`src/rtl/maze_nav_ctrl.sv`:
```
// Left-hand wall-following navigation FSM for the maze robot; one command per visit to DECIDE.
// Commands are registered Moore outputs and are applied by the map on the following edge; no backpressure.
module maze_nav_ctrl #(
    parameter int MAX_MOVES         = 255,
    parameter int MAX_REMOVE_CYCLES = 12,
    parameter int CNT_W             = 8
) (
    input  logic             selected_clock,
    input  logic             reset,
    input  logic             enable,
    input  logic             head_in,
    input  logic             left_in,
    input  logic             under_in,
    input  logic             barrier_in,
    output logic             avancar,
    output logic             girar,
    output logic             remover,
    output logic [3:0]       state_out,
    output logic [CNT_W-1:0] move_count,
    output logic             done,
    output logic             fault
);

    localparam int               REM_W         = $clog2(MAX_REMOVE_CYCLES + 1);
    localparam logic [CNT_W-1:0] LP_MOVE_LIMIT = CNT_W'(MAX_MOVES);
    localparam logic [REM_W-1:0] LP_REM_LAST   = REM_W'(MAX_REMOVE_CYCLES - 1);

    typedef enum logic [3:0] {
        S_IDLE    = 4'd0,
        S_SETTLE  = 4'd1,
        S_DECIDE  = 4'd2,
        S_TURN_L  = 4'd3,
        S_TURN_R  = 4'd4,
        S_ADVANCE = 4'd5,
        S_REMOVE  = 4'd6,
        S_DONE    = 4'd7,
        S_FAULT   = 4'd8
    } state_t;

    state_t             r_state;
    state_t             w_next;
    logic [1:0]         r_turn_cnt;
    logic [REM_W-1:0]   r_rem_cnt;
    logic               r_left_flag;
    logic [CNT_W-1:0]   r_move_cnt;
    logic               r_avancar;
    logic               r_girar;
    logic               r_remover;
    logic               r_done;
    logic               r_fault;

    always_comb begin
        w_next = r_state;
        case (r_state)
            S_IDLE:    if (enable) w_next = S_SETTLE;
            S_SETTLE:  w_next = S_DECIDE;
            S_DECIDE: begin
                if (!enable)                                   w_next = S_IDLE;
                else if (under_in)                             w_next = S_DONE;
                else if (barrier_in)                           w_next = S_REMOVE;
                else if (!left_in && !r_left_flag)             w_next = S_TURN_L;
                else if (!head_in && r_move_cnt == LP_MOVE_LIMIT) w_next = S_FAULT;
                else if (!head_in)                             w_next = S_ADVANCE;
                else                                           w_next = S_TURN_R;
            end
            S_TURN_L:  w_next = S_SETTLE;
            S_TURN_R:  if (r_turn_cnt == 2'd2) w_next = S_SETTLE;
            S_ADVANCE: w_next = S_SETTLE;
            // One extra remover cycle can follow the barrier vanishing, since the clear is only seen here.
            S_REMOVE: begin
                if (!barrier_in)                     w_next = S_SETTLE;
                else if (r_rem_cnt == LP_REM_LAST)   w_next = S_FAULT;
            end
            S_DONE:    if (!enable) w_next = S_IDLE;
            S_FAULT:   w_next = S_FAULT;
            default:   w_next = S_IDLE;
        endcase
    end

    always_ff @(posedge selected_clock or posedge reset) begin
        if (reset) begin
            r_state     <= S_IDLE;
            r_turn_cnt  <= 2'd0;
            r_rem_cnt   <= '0;
            r_left_flag <= 1'b0;
            r_move_cnt  <= '0;
            r_avancar   <= 1'b0;
            r_girar     <= 1'b0;
            r_remover   <= 1'b0;
            r_done      <= 1'b0;
            r_fault     <= 1'b0;
        end else begin
            r_state   <= w_next;
            r_avancar <= (w_next == S_ADVANCE);
            r_girar   <= (w_next == S_TURN_L) || (w_next == S_TURN_R);
            r_remover <= (w_next == S_REMOVE);
            r_done    <= (w_next == S_DONE);
            r_fault   <= (w_next == S_FAULT);

            case (r_state)
                S_DECIDE: begin
                    if (w_next == S_TURN_L)  r_left_flag <= 1'b1;
                    if (w_next == S_ADVANCE) r_left_flag <= 1'b0;
                    if (w_next == S_TURN_R)  r_turn_cnt  <= 2'd0;
                    if (w_next == S_REMOVE)  r_rem_cnt   <= '0;
                end
                S_TURN_R:  r_turn_cnt <= r_turn_cnt + 2'd1;
                S_ADVANCE: if (r_move_cnt != '1) r_move_cnt <= r_move_cnt + 1'b1;
                S_REMOVE: begin
                    if (w_next == S_REMOVE) r_rem_cnt <= r_rem_cnt + 1'b1;
                    else                    r_rem_cnt <= '0;
                end
                default: ;
            endcase
        end
    end

    assign state_out  = r_state;
    assign move_count = r_move_cnt;
    assign avancar    = r_avancar;
    assign girar      = r_girar;
    assign remover    = r_remover;
    assign done       = r_done;
    assign fault      = r_fault;

endmodule

```
`config.mk`:
```
export PLATFORM = ihp-sg13g2
export DESIGN_NAME = maze_nav_ctrl
export DESIGN_NICKNAME = d
export VERILOG_FILES = /design/src/rtl/maze_nav_ctrl.sv
export SDC_FILE = /design/constraint.sdc
export NUM_CORES = 1
export LEC_CHECK = 0
export BUFFER_PORTS_ARGS = -buffer_cell sg13g2_buf_2
export CAP_MARGIN = 20
export CORE_MARGIN = 20
export CORE_UTILIZATION = 55
export CTS_CLUSTER_DIAMETER = 80
export DETAILED_ROUTE_END_ITERATION = 10
export PLACE_DENSITY = 0.8
export SYNTH_ARGS = -nofsm -noshare
export SYNTH_HDL_FRONTEND = slang
export SYNTH_SLANG_ARGS = --single-unit
```
`constraint.sdc`:
```
create_clock -name selected_clock -period 1.49 [get_ports selected_clock]
set_input_delay 0.298 -clock selected_clock [delete_from_list [all_inputs] [get_ports selected_clock]]
set_output_delay 0.298 -clock selected_clock [all_outputs]
set_load 0.005 [all_outputs]
```
==> results.ini, run 1 <==
[timing]
setup_viol = 0
fmax_mhz = 745
rsz0062_at_grt = false
post-route-worst-setup-slack_ns = 0.148
period_share_pct = 90.1
whs_ns = 0.318
min_period_ns = 1.34
hold_viol_final = 0
finalMaxSlewViolations = 0
worst_pin_slew_ns = 0.252
finalClockSkew_ns = 0.00604
drv_fanout = 0
finalSetupTns_ns = 0
worst_slew_margin_rel_pct = 89.9

[synthesis]
syn-num-nets = 152
ys_ff_latch = 23
yosys.area.top_type_share_pct = 49.8
yosys.area.top_type = dfrbpq_1
seq_area_frac_synth_pct = 49.8
synthDistinctLibCells = 26
syn-mean-instance-area_um2 = 15.6
synth_area_um2 = 2260
yosys-top-cells-area = dfrbpq_1 50%, o21ai_1 5.2%, nor2_1 4.8%
synth_top_flop_cell = dfrbpq_1
synth_warnings = 1
synth_commonest_cells = 23 x dfrbpq_1, 15 x nor2_1, 13 x o21ai_1
synth_most_common_cell = dfrbpq_1
synth_cells = 145

[cells_and_area]
final_cells = 183
finish.utilization_pct = 66.6
layout-drive-gt1-share_pct = 15.8
antenna_cells = 0
layout.nets = 191
design_area_um2 = 2570
area_delta_synth_final_pct = 13.6

[clock_network]
cts_sinks = 23
clk_pin_slew_ns = 0.06
worstSkewPairLatency_ns = 0.20
htreeDepth = 2
cts-resized-gates = 0
clockBufferDepth = 2
cts_tree = done
post-cts-setup-buffer-count = 0
clockRootBuffer = buf_2
ctsHoldBuffers = 0
cts_buffers = 5

[hold_path]
hold_path_class = flop to flop
hold_start = move_count[5]
hold_path_depth = 1

[setup_path]
critPathTopFamily = compound AO/OA/AOI/OAI gates
critPathLaunchType = flop
arrival_ns = 1.41
worstPathRequired_ns = 1.56
slowest_stage = dfrbpq_1
critical_path_depth = 8
crit_start = state_out[0]
worstReg2RegStart = state_out[0]
slowest_delay_ns = 0.23
crit_buf_inv = 3
critPathKind = flop to flop
critPathMaxFanout = 6
r2r_cells = 8
worstPathCellList = buf_1 -> mux2_1 -> a221oi_1 -> o21ai_1 -> buf_2 -> buf_1 -> nand3b_1 -> o21ai_1
endpoint_kind = flop

[die]
die_x_um = 104
core_um2 = 3860
dieArea_um2 = 10800
die_y_um = 104
initial_utilization_pct = 58.6
taps = 0
fp-row-count = 16
io_pins = 24

[place]
dpl.cell_count = 173
dpl_cell_area_um2 = 2490
gp_congestion = 0.509
portBuffers = 23
pre_cts_ws_ns = 0.0206
place.detailed.hpwl_mm = 3.27

[global_route]
metal2_usage_pct = 15.8
use_metal3_pct = 7.77
grt_max_degree = 9
track_usage_pct = 5.62
busiest_layer = Metal2
grt_pass1_vias = 1099
grt-ovfl-total = 0
antenna_found_initial = 0
grt_pass1_wl_mm = 6.63
use_metal4_pct = 0

[route]
drtAntennaViolNets = 0
first_pass_iters = 4
vias_per_cell = 5.95
metal2_length_mm = 2.37
route.detailed.drc = 0
wl_metal4_um = 158
vias = 1088
routed_wl_mm = 4.12
drt-wirelength-per-cell_um = 22.5
drt_iter0_drc = 103
metal3WireLength_mm = 1.59

[power_and_ir_drop]
p_per_area_nw_per_um2 = 798
vdd_drop_max_mv = 10.0
leakage_nw = 89.5
power_mw = 2.05

[job]
maxCapViolCount = 0

[outcome]
status = completed

==> worst paths after layout <==
path,to,slack (ns)
min reg2reg,move_count[5],0.32
min,move_count[5],0.32
max,girar,0.15
max in group asynchronous,r_turn_cnt[1],0.78
min in group asynchronous,girar,0.42
max reg2reg,girar,0.15
==> cell type report <==
cell class | count | area (um2)
Timing Repair Buffer | 37 | 312
Clock inverter | 1 | 5.44
Fill cell | 211 | 1290
Inverter | 12 | 65.3
Clock buffer | 5 | 45.4
Multi-Input combinational cell | 105 | 1020
Sequential cell | 23 | 1130
==> power breakdown <==
part           internal, mW  switching, mW
Sequential             1.08          0.109
Combinational         0.322          0.346
Clock                0.0691          0.124
Total                  1.47          0.579
==> worst register-to-register path, delay by kind of cell (launching register included) <==
family                 cells  stage delay, ns
DFF                        1            0.23
muxes                      1            0.13
and+or+nand+nor            1            0.11
buffers and inverters      3            0.34
AOI/OAI and AO/OA          3            0.40
==> cell families (layout without fill, tap and decap cells) <==
family,after synthesis,count (layout),synth area share (%)
and+or+nand+nor,65,65,25.3
AOI/OAI and AO/OA,33,33,15.0
DFF,23,23,49.8
buffers and inverters,17,55,5.29
xor gates and xnor gates,6,6,3.85
muxes,1,1,0.802
==> cell usage in the layout, fill, tap and decap left out <==
| cell type | n |
|---|---|
| and2_1 | 1 |
| nand3_1 | 6 |
| nor3_1 | 7 |
| xor2_1 | 3 |
| xnor2_1 | 3 |
| or2_1 | 2 |
| dfrbpq_1 | 23 |
| o21ai_1 | 13 |
| nand2_1 | 10 |
| a21oi_1 | 9 |
| buf_2 | 29 |
| nor2b_1 | 11 |
| buf_1 | 13 |
| and3_1 | 1 |
| a22oi_1 | 2 |
| or3_1 | 1 |
| nand2b_1 | 3 |
| nor4_1 | 2 |
| a21o_1 | 7 |
| nand3b_1 | 3 |
| a221oi_1 | 2 |
| mux2_1 | 1 |
| nor2_1 | 15 |
| nand4_1 | 3 |
| inv_1 | 13 |
==> sequential cells by signal, summed over array words and instances (netlist names) <==
signal / flops
remover: 1
r_left_flag: 1
done: 1
state_out: 3
girar: 1
r_rem_cnt: 4
move_count: 8
r_turn_cnt: 2
avancar: 1
fault: 1
==> metal layers <==
layer	vias to the layer above	part of all wire, %
Metal1	586	-
Metal2	476	57
Metal3	26	39
Metal4	0	3.8
Metal5	-	0
Power figures use the tool's default switching activity.
==> run 2: changes to the inputs <==
--- a/config.mk
+++ b/config.mk
@@ -7,11 +7,11 @@
 export LEC_CHECK = 0
 export BUFFER_PORTS_ARGS = -buffer_cell sg13g2_buf_2
 export CAP_MARGIN = 20
-export CORE_MARGIN = 20
-export CORE_UTILIZATION = 55
+export CORE_AREA = 20 20 83 86
 export CTS_CLUSTER_DIAMETER = 80
 export DETAILED_ROUTE_END_ITERATION = 10
-export PLACE_DENSITY = 0.8
+export DIE_AREA = 0 0 103 106
+export PLACE_DENSITY = 0.84
 export SYNTH_ARGS = -nofsm -noshare
 export SYNTH_HDL_FRONTEND = slang
 export SYNTH_SLANG_ARGS = --single-unit
==> constraint.sdc (replaced) <==
create_clock -name selected_clock -period 1.65 [get_ports selected_clock]
set_input_delay 0.33 -clock selected_clock [delete_from_list [all_inputs] [get_ports selected_clock]]
set_output_delay 0.33 -clock selected_clock [all_outputs]
set_load 0.005 [all_outputs]
==> results.ini, run 2 (synthesized netlist as in run 1, its figures left out) <==
[place]
dpl_cell_area_um2 = 2470
place.detailed.hpwl_mm = 3.04
dpl.cell_count = 170
pre_cts_ws_ns = 0.231
portBuffers = 23
gp_congestion = 0.507

[cells_and_area]
layout.nets = 184
largest_reg_flops = 8
mostFrequentLayoutCell = buf_2
layout_common_cells = 29 x buf_2, 23 x dfrbpq_1, 15 x nor2_1
antenna_cells = 0
area_delta_synth_final_pct = 11.4
final_cells = 176
design_area_um2 = 2520
layout-drive-gt1-share_pct = 16.5
fillers = 195
finish.utilization_pct = 66.8

[die]
die_x_um = 103
initial_utilization_pct = 60.0
io_pins = 24
taps = 0
core_um2 = 3770
fp-row-count = 16
die_y_um = 106
dieArea_um2 = 10900

[power_and_ir_drop]
clkPwrFrac_pct = 9.8
power_mw = 1.78
switchingPower_uw = 484
p_per_area_nw_per_um2 = 707
seqPwrFrac_pct = 60.3
power.internal_mw = 1.30
leakage_nw = 88.7
combinationalPowerShare_pct = 29.9
vdd_drop_max_mv = 4.55
switching_share_pct = 27.1

[hold_path]
hold_path_class = flop to flop

[global_route]
grt-ovfl-total = 0
grt_pass1_wl_mm = 6.24
grt_max_degree = 9
busiest_layer = Metal2
antenna_found_initial = 0
use_metal3_pct = 7.11
track_usage_pct = 5.24
use_metal4_pct = 0
grt_pass1_vias = 1029
metal2_usage_pct = 15.1

[timing]
finalClockSkew_ns = 0.00905
post-route-worst-setup-slack_ns = 0.217
whs_ns = 0.317
worst_pin_slew_ns = 0.306
period_share_pct = 86.8
finalMaxSlewViolations = 0
hold_viol_final = 0
min_period_ns = 1.43
rsz0062_at_grt = false
drv_fanout = 0
finalSetupTns_ns = 0
fmax_mhz = 698
setup_viol = 0
worst_slew_margin_rel_pct = 87.8

[route]
drtAntennaViolNets = 0
route.detailed.drc = 0
first_pass_iters = 4
vias = 1066
vias_per_cell = 6.06
drt-wirelength-per-cell_um = 21.8
drt_iter0_drc = 125
routed_wl_mm = 3.84

[setup_path]
slowest_stage = nand4_1
critPathKind = flop to flop
path_common_cell = o21ai_1
critPathLaunchType = flop
endpoint_kind = flop
slowest_delay_ns = 0.27
worstPathRequired_ns = 1.73
critPathMaxFanout = 8
arrival_ns = 1.51
worstPathCellList = nand4_1 -> o21ai_1 -> a21o_1 -> o21ai_1 -> o21ai_1 -> o21ai_1

[clock_network]
clockRootBuffer = buf_2
ctsHoldBuffers = 0
htreeDepth = 2
cts_tree = done
post-cts-setup-buffer-count = 0
worstSkewPairLatency_ns = 0.19
cts_buffers = 5
clk_pin_slew_ns = 0.06
clockBufferDepth = 2
cts-resized-gates = 0
cts_sinks = 23

[job]
maxCapViolCount = 0

[outcome]
status = completed

==> run 2: changes by cell type in the layout (fill, tap and decap cells not counted), sizes merged <==
| cell | delta |
|---|---|
| buf | -7 |
==> run 2: critical path: cells and delay by family, from the launching register on <==
family / cells / cell delay, ns
compound gates: 5 / 0.81
flops: 1 / 0.25
simple gates: 1 / 0.27
==> run 2: cell type report <==
type | count | area, um2 | share of cell area (%)
Inverter | 12 | 65.3 | 2.59
Timing Repair Buffer | 30 | 261 | 10.4
Sequential cell | 23 | 1130 | 44.7
Clock inverter | 1 | 5.44 | 0.216
Clock buffer | 5 | 45.4 | 1.80
Multi-Input combinational cell | 105 | 1020 | 40.3
==> run 2: power groups by stage <==
stage | Sequential [mW] | Combinational [mW] | Clock (mW)
after floorplan | 1.07 | 0.419 | 0
after global placement | 1.08 | 0.519 | 0
after detailed placement | 1.09 | 0.534 | 0
after CTS | 1.08 | 0.536 | 0.180
after global routing | 1.09 | 0.596 | 0.197
final | 1.08 | 0.532 | 0.174
==> run 2: metal layers <==
metal | routed length [um] | share of wire (%) | vias up
Metal5 | 0 | 0 | -
Metal4 | 180 | 4.7 | 0
Metal3 | 1520 | 40 | 28
Metal2 | 2140 | 56 | 465
Metal1 | - | - | 573
==> run 2: path summary, 6_finish.rpt <==
check,from,end,slack [ns],cells past startpoint
worst max-delay path,move_count[0],r_rem_cnt[2],0.22,6
worst min-delay path,r_left_flag,r_left_flag,0.32,2
worst max register to register,move_count[0],r_rem_cnt[2],0.22,6
worst min register to register,r_left_flag,r_left_flag,0.32,2
max in group asynchronous,reset,girar,0.86,3
min in group asynchronous,reset,remover,0.48,2
==> run 3: changes to the inputs <==
--- a/config.mk
+++ b/config.mk
@@ -7,11 +7,12 @@
 export LEC_CHECK = 0
 export BUFFER_PORTS_ARGS = -buffer_cell sg13g2_buf_2
 export CAP_MARGIN = 20
-export CORE_AREA = 20 20 83 86
+export CORE_MARGIN = 20
+export CORE_UTILIZATION = 55
+export CTS_BUF_LIST = sg13g2_buf_8
 export CTS_CLUSTER_DIAMETER = 80
 export DETAILED_ROUTE_END_ITERATION = 10
-export DIE_AREA = 0 0 103 106
-export PLACE_DENSITY = 0.84
+export PLACE_DENSITY = 0.8
 export SYNTH_ARGS = -nofsm -noshare
 export SYNTH_HDL_FRONTEND = slang
 export SYNTH_SLANG_ARGS = --single-unit
==> results.ini, run 3 (synthesized netlist as in run 1, its figures left out) <==
[setup_path]
slowest_delay_ns = 0.30
critPathLaunchType = flop
critPathKind = flop to flop
critPathTopFamily = compound AO/OA/AOI/OAI gates
r2r_cells = 7
crit_buf_inv = 1
arrival_ns = 1.44
slowest_stage = o21ai_1
critical_path_depth = 7
endpoint_kind = flop
path_common_cell = o21ai_1
critPathMaxFanout = 8
worstPathCellList = buf_1 -> nand2_1 -> a21oi_1 -> a221oi_1 -> o21ai_1 -> o21ai_1 -> o21ai_1
worstPathRequired_ns = 1.66

[timing]
drv_fanout = 0
hold_viol_final = 0
rsz0062_at_grt = false
setup_viol = 0
finalMaxSlewViolations = 0
worst_slew_margin_rel_pct = 87.1
finalClockSkew_ns = 0.00135
finalSetupTns_ns = 0
period_share_pct = 87.0
worst_pin_slew_ns = 0.322
min_period_ns = 1.43
fmax_mhz = 697

[route]
drtAntennaViolNets = 0
drt-wirelength-per-cell_um = 23.4
drt_iter0_drc = 114
first_pass_iters = 4
route.detailed.drc = 0
vias = 1077
routed_wl_mm = 4.09
vias_per_cell = 6.15

[power_and_ir_drop]
vdd_drop_max_mv = 4.51
leakage_nw = 91.9
p_per_area_nw_per_um2 = 770

[cells_and_area]
layout-drive-gt1-share_pct = 16.0
ff_latch_area_um2 = 1130
fillers = 204
antenna_cells = 0
layout_common_cells = 23 x dfrbpq_1, 23 x buf_2, 15 x nor2_1
area_delta_synth_final_pct = 14.2
finish.utilization_pct = 66.9
largest_reg_flops = 8
multi_input_area_um2 = 1020
layout.nets = 183
final_cells = 175

[outcome]
status = completed

[place]
gp_congestion = 0.505
portBuffers = 23
dpl.cell_count = 169
place.detailed.hpwl_mm = 3.25

[clock_network]
clockBufferDepth = 2
cts-resized-gates = 0
clk_pin_slew_ns = 0.03
cts_sinks = 23
cts_buffers = 5
worstSkewPairLatency_ns = 0.14
htreeDepth = 2
post-cts-setup-buffer-count = 0
cts_tree = done
ctsHoldBuffers = 0
clockRootBuffer = buf_8

[die]
taps = 0
die_x_um = 104
fp-row-count = 16
die_y_um = 104
dieArea_um2 = 10800
io_pins = 24
initial_utilization_pct = 58.6
core_um2 = 3860

[job]
maxCapViolCount = 0

[hold_path]
hold_path_depth = 1
hold_path_class = flop to flop

[global_route]
track_usage_pct = 5.63
grt_pass1_vias = 1084
grt-ovfl-total = 0
grt_max_degree = 9
grt_pass1_wl_mm = 6.62
antenna_found_initial = 0

[run 3: final timing paths]
check                         startpoint       endpoint  slack, ns
max                         state_out[1]   r_rem_cnt[2]       0.22
min                        move_count[5]  move_count[5]       0.31
max reg2reg                 state_out[1]   r_rem_cnt[2]       0.22
min reg2reg                move_count[5]  move_count[5]       0.31
max in group asynchronous          reset  r_turn_cnt[1]       0.84
min in group asynchronous          reset          girar       0.52
[run 3: power breakdown]
| group | total, mW | switching (mW) | internal [mW] |
|---|---|---|---|
| Combinational | 0.547 | 0.290 | 0.257 |
| Clock | 0.355 | 0.130 | 0.225 |
| Sequential | 1.09 | 0.102 | 0.985 |
| Total | 1.99 | 0.522 | 1.47 |
[run 3: final cells by class]
| class | count | area share, % |
|---|---|---|
| clock buffers | 5 | 4.56 |
| clock inverters | 1 | 0.211 |
| inverters | 12 | 2.53 |
| multi-input cells | 105 | 39.3 |
| flip-flops and latches | 23 | 43.6 |
| repair buffers | 29 | 9.76 |
[run 3: layer usage]
layer	GRT usage [%]	wire (um)	vias up
Metal3	8.48	1650	16
Metal5	0	0	-
Metal1	-	-	579
Metal4	0	76	0
Metal2	14.9	2360	482
[run 3: stage by stage]
step	hold WS, ns	worst slack, ns	instance area, um2	power, mW
2_1_floorplan	0.284	0.501	2260	1.49
3_3_place_gp	0.292	0.263	2460	1.61
3_5_place_dp	0.297	0.203	2460	1.64
4_1_cts	0.312	0.220	2580	2.00
5_1_grt	0.328	0.0893	2580	2.10
6_report	0.309	0.215	2580	1.99
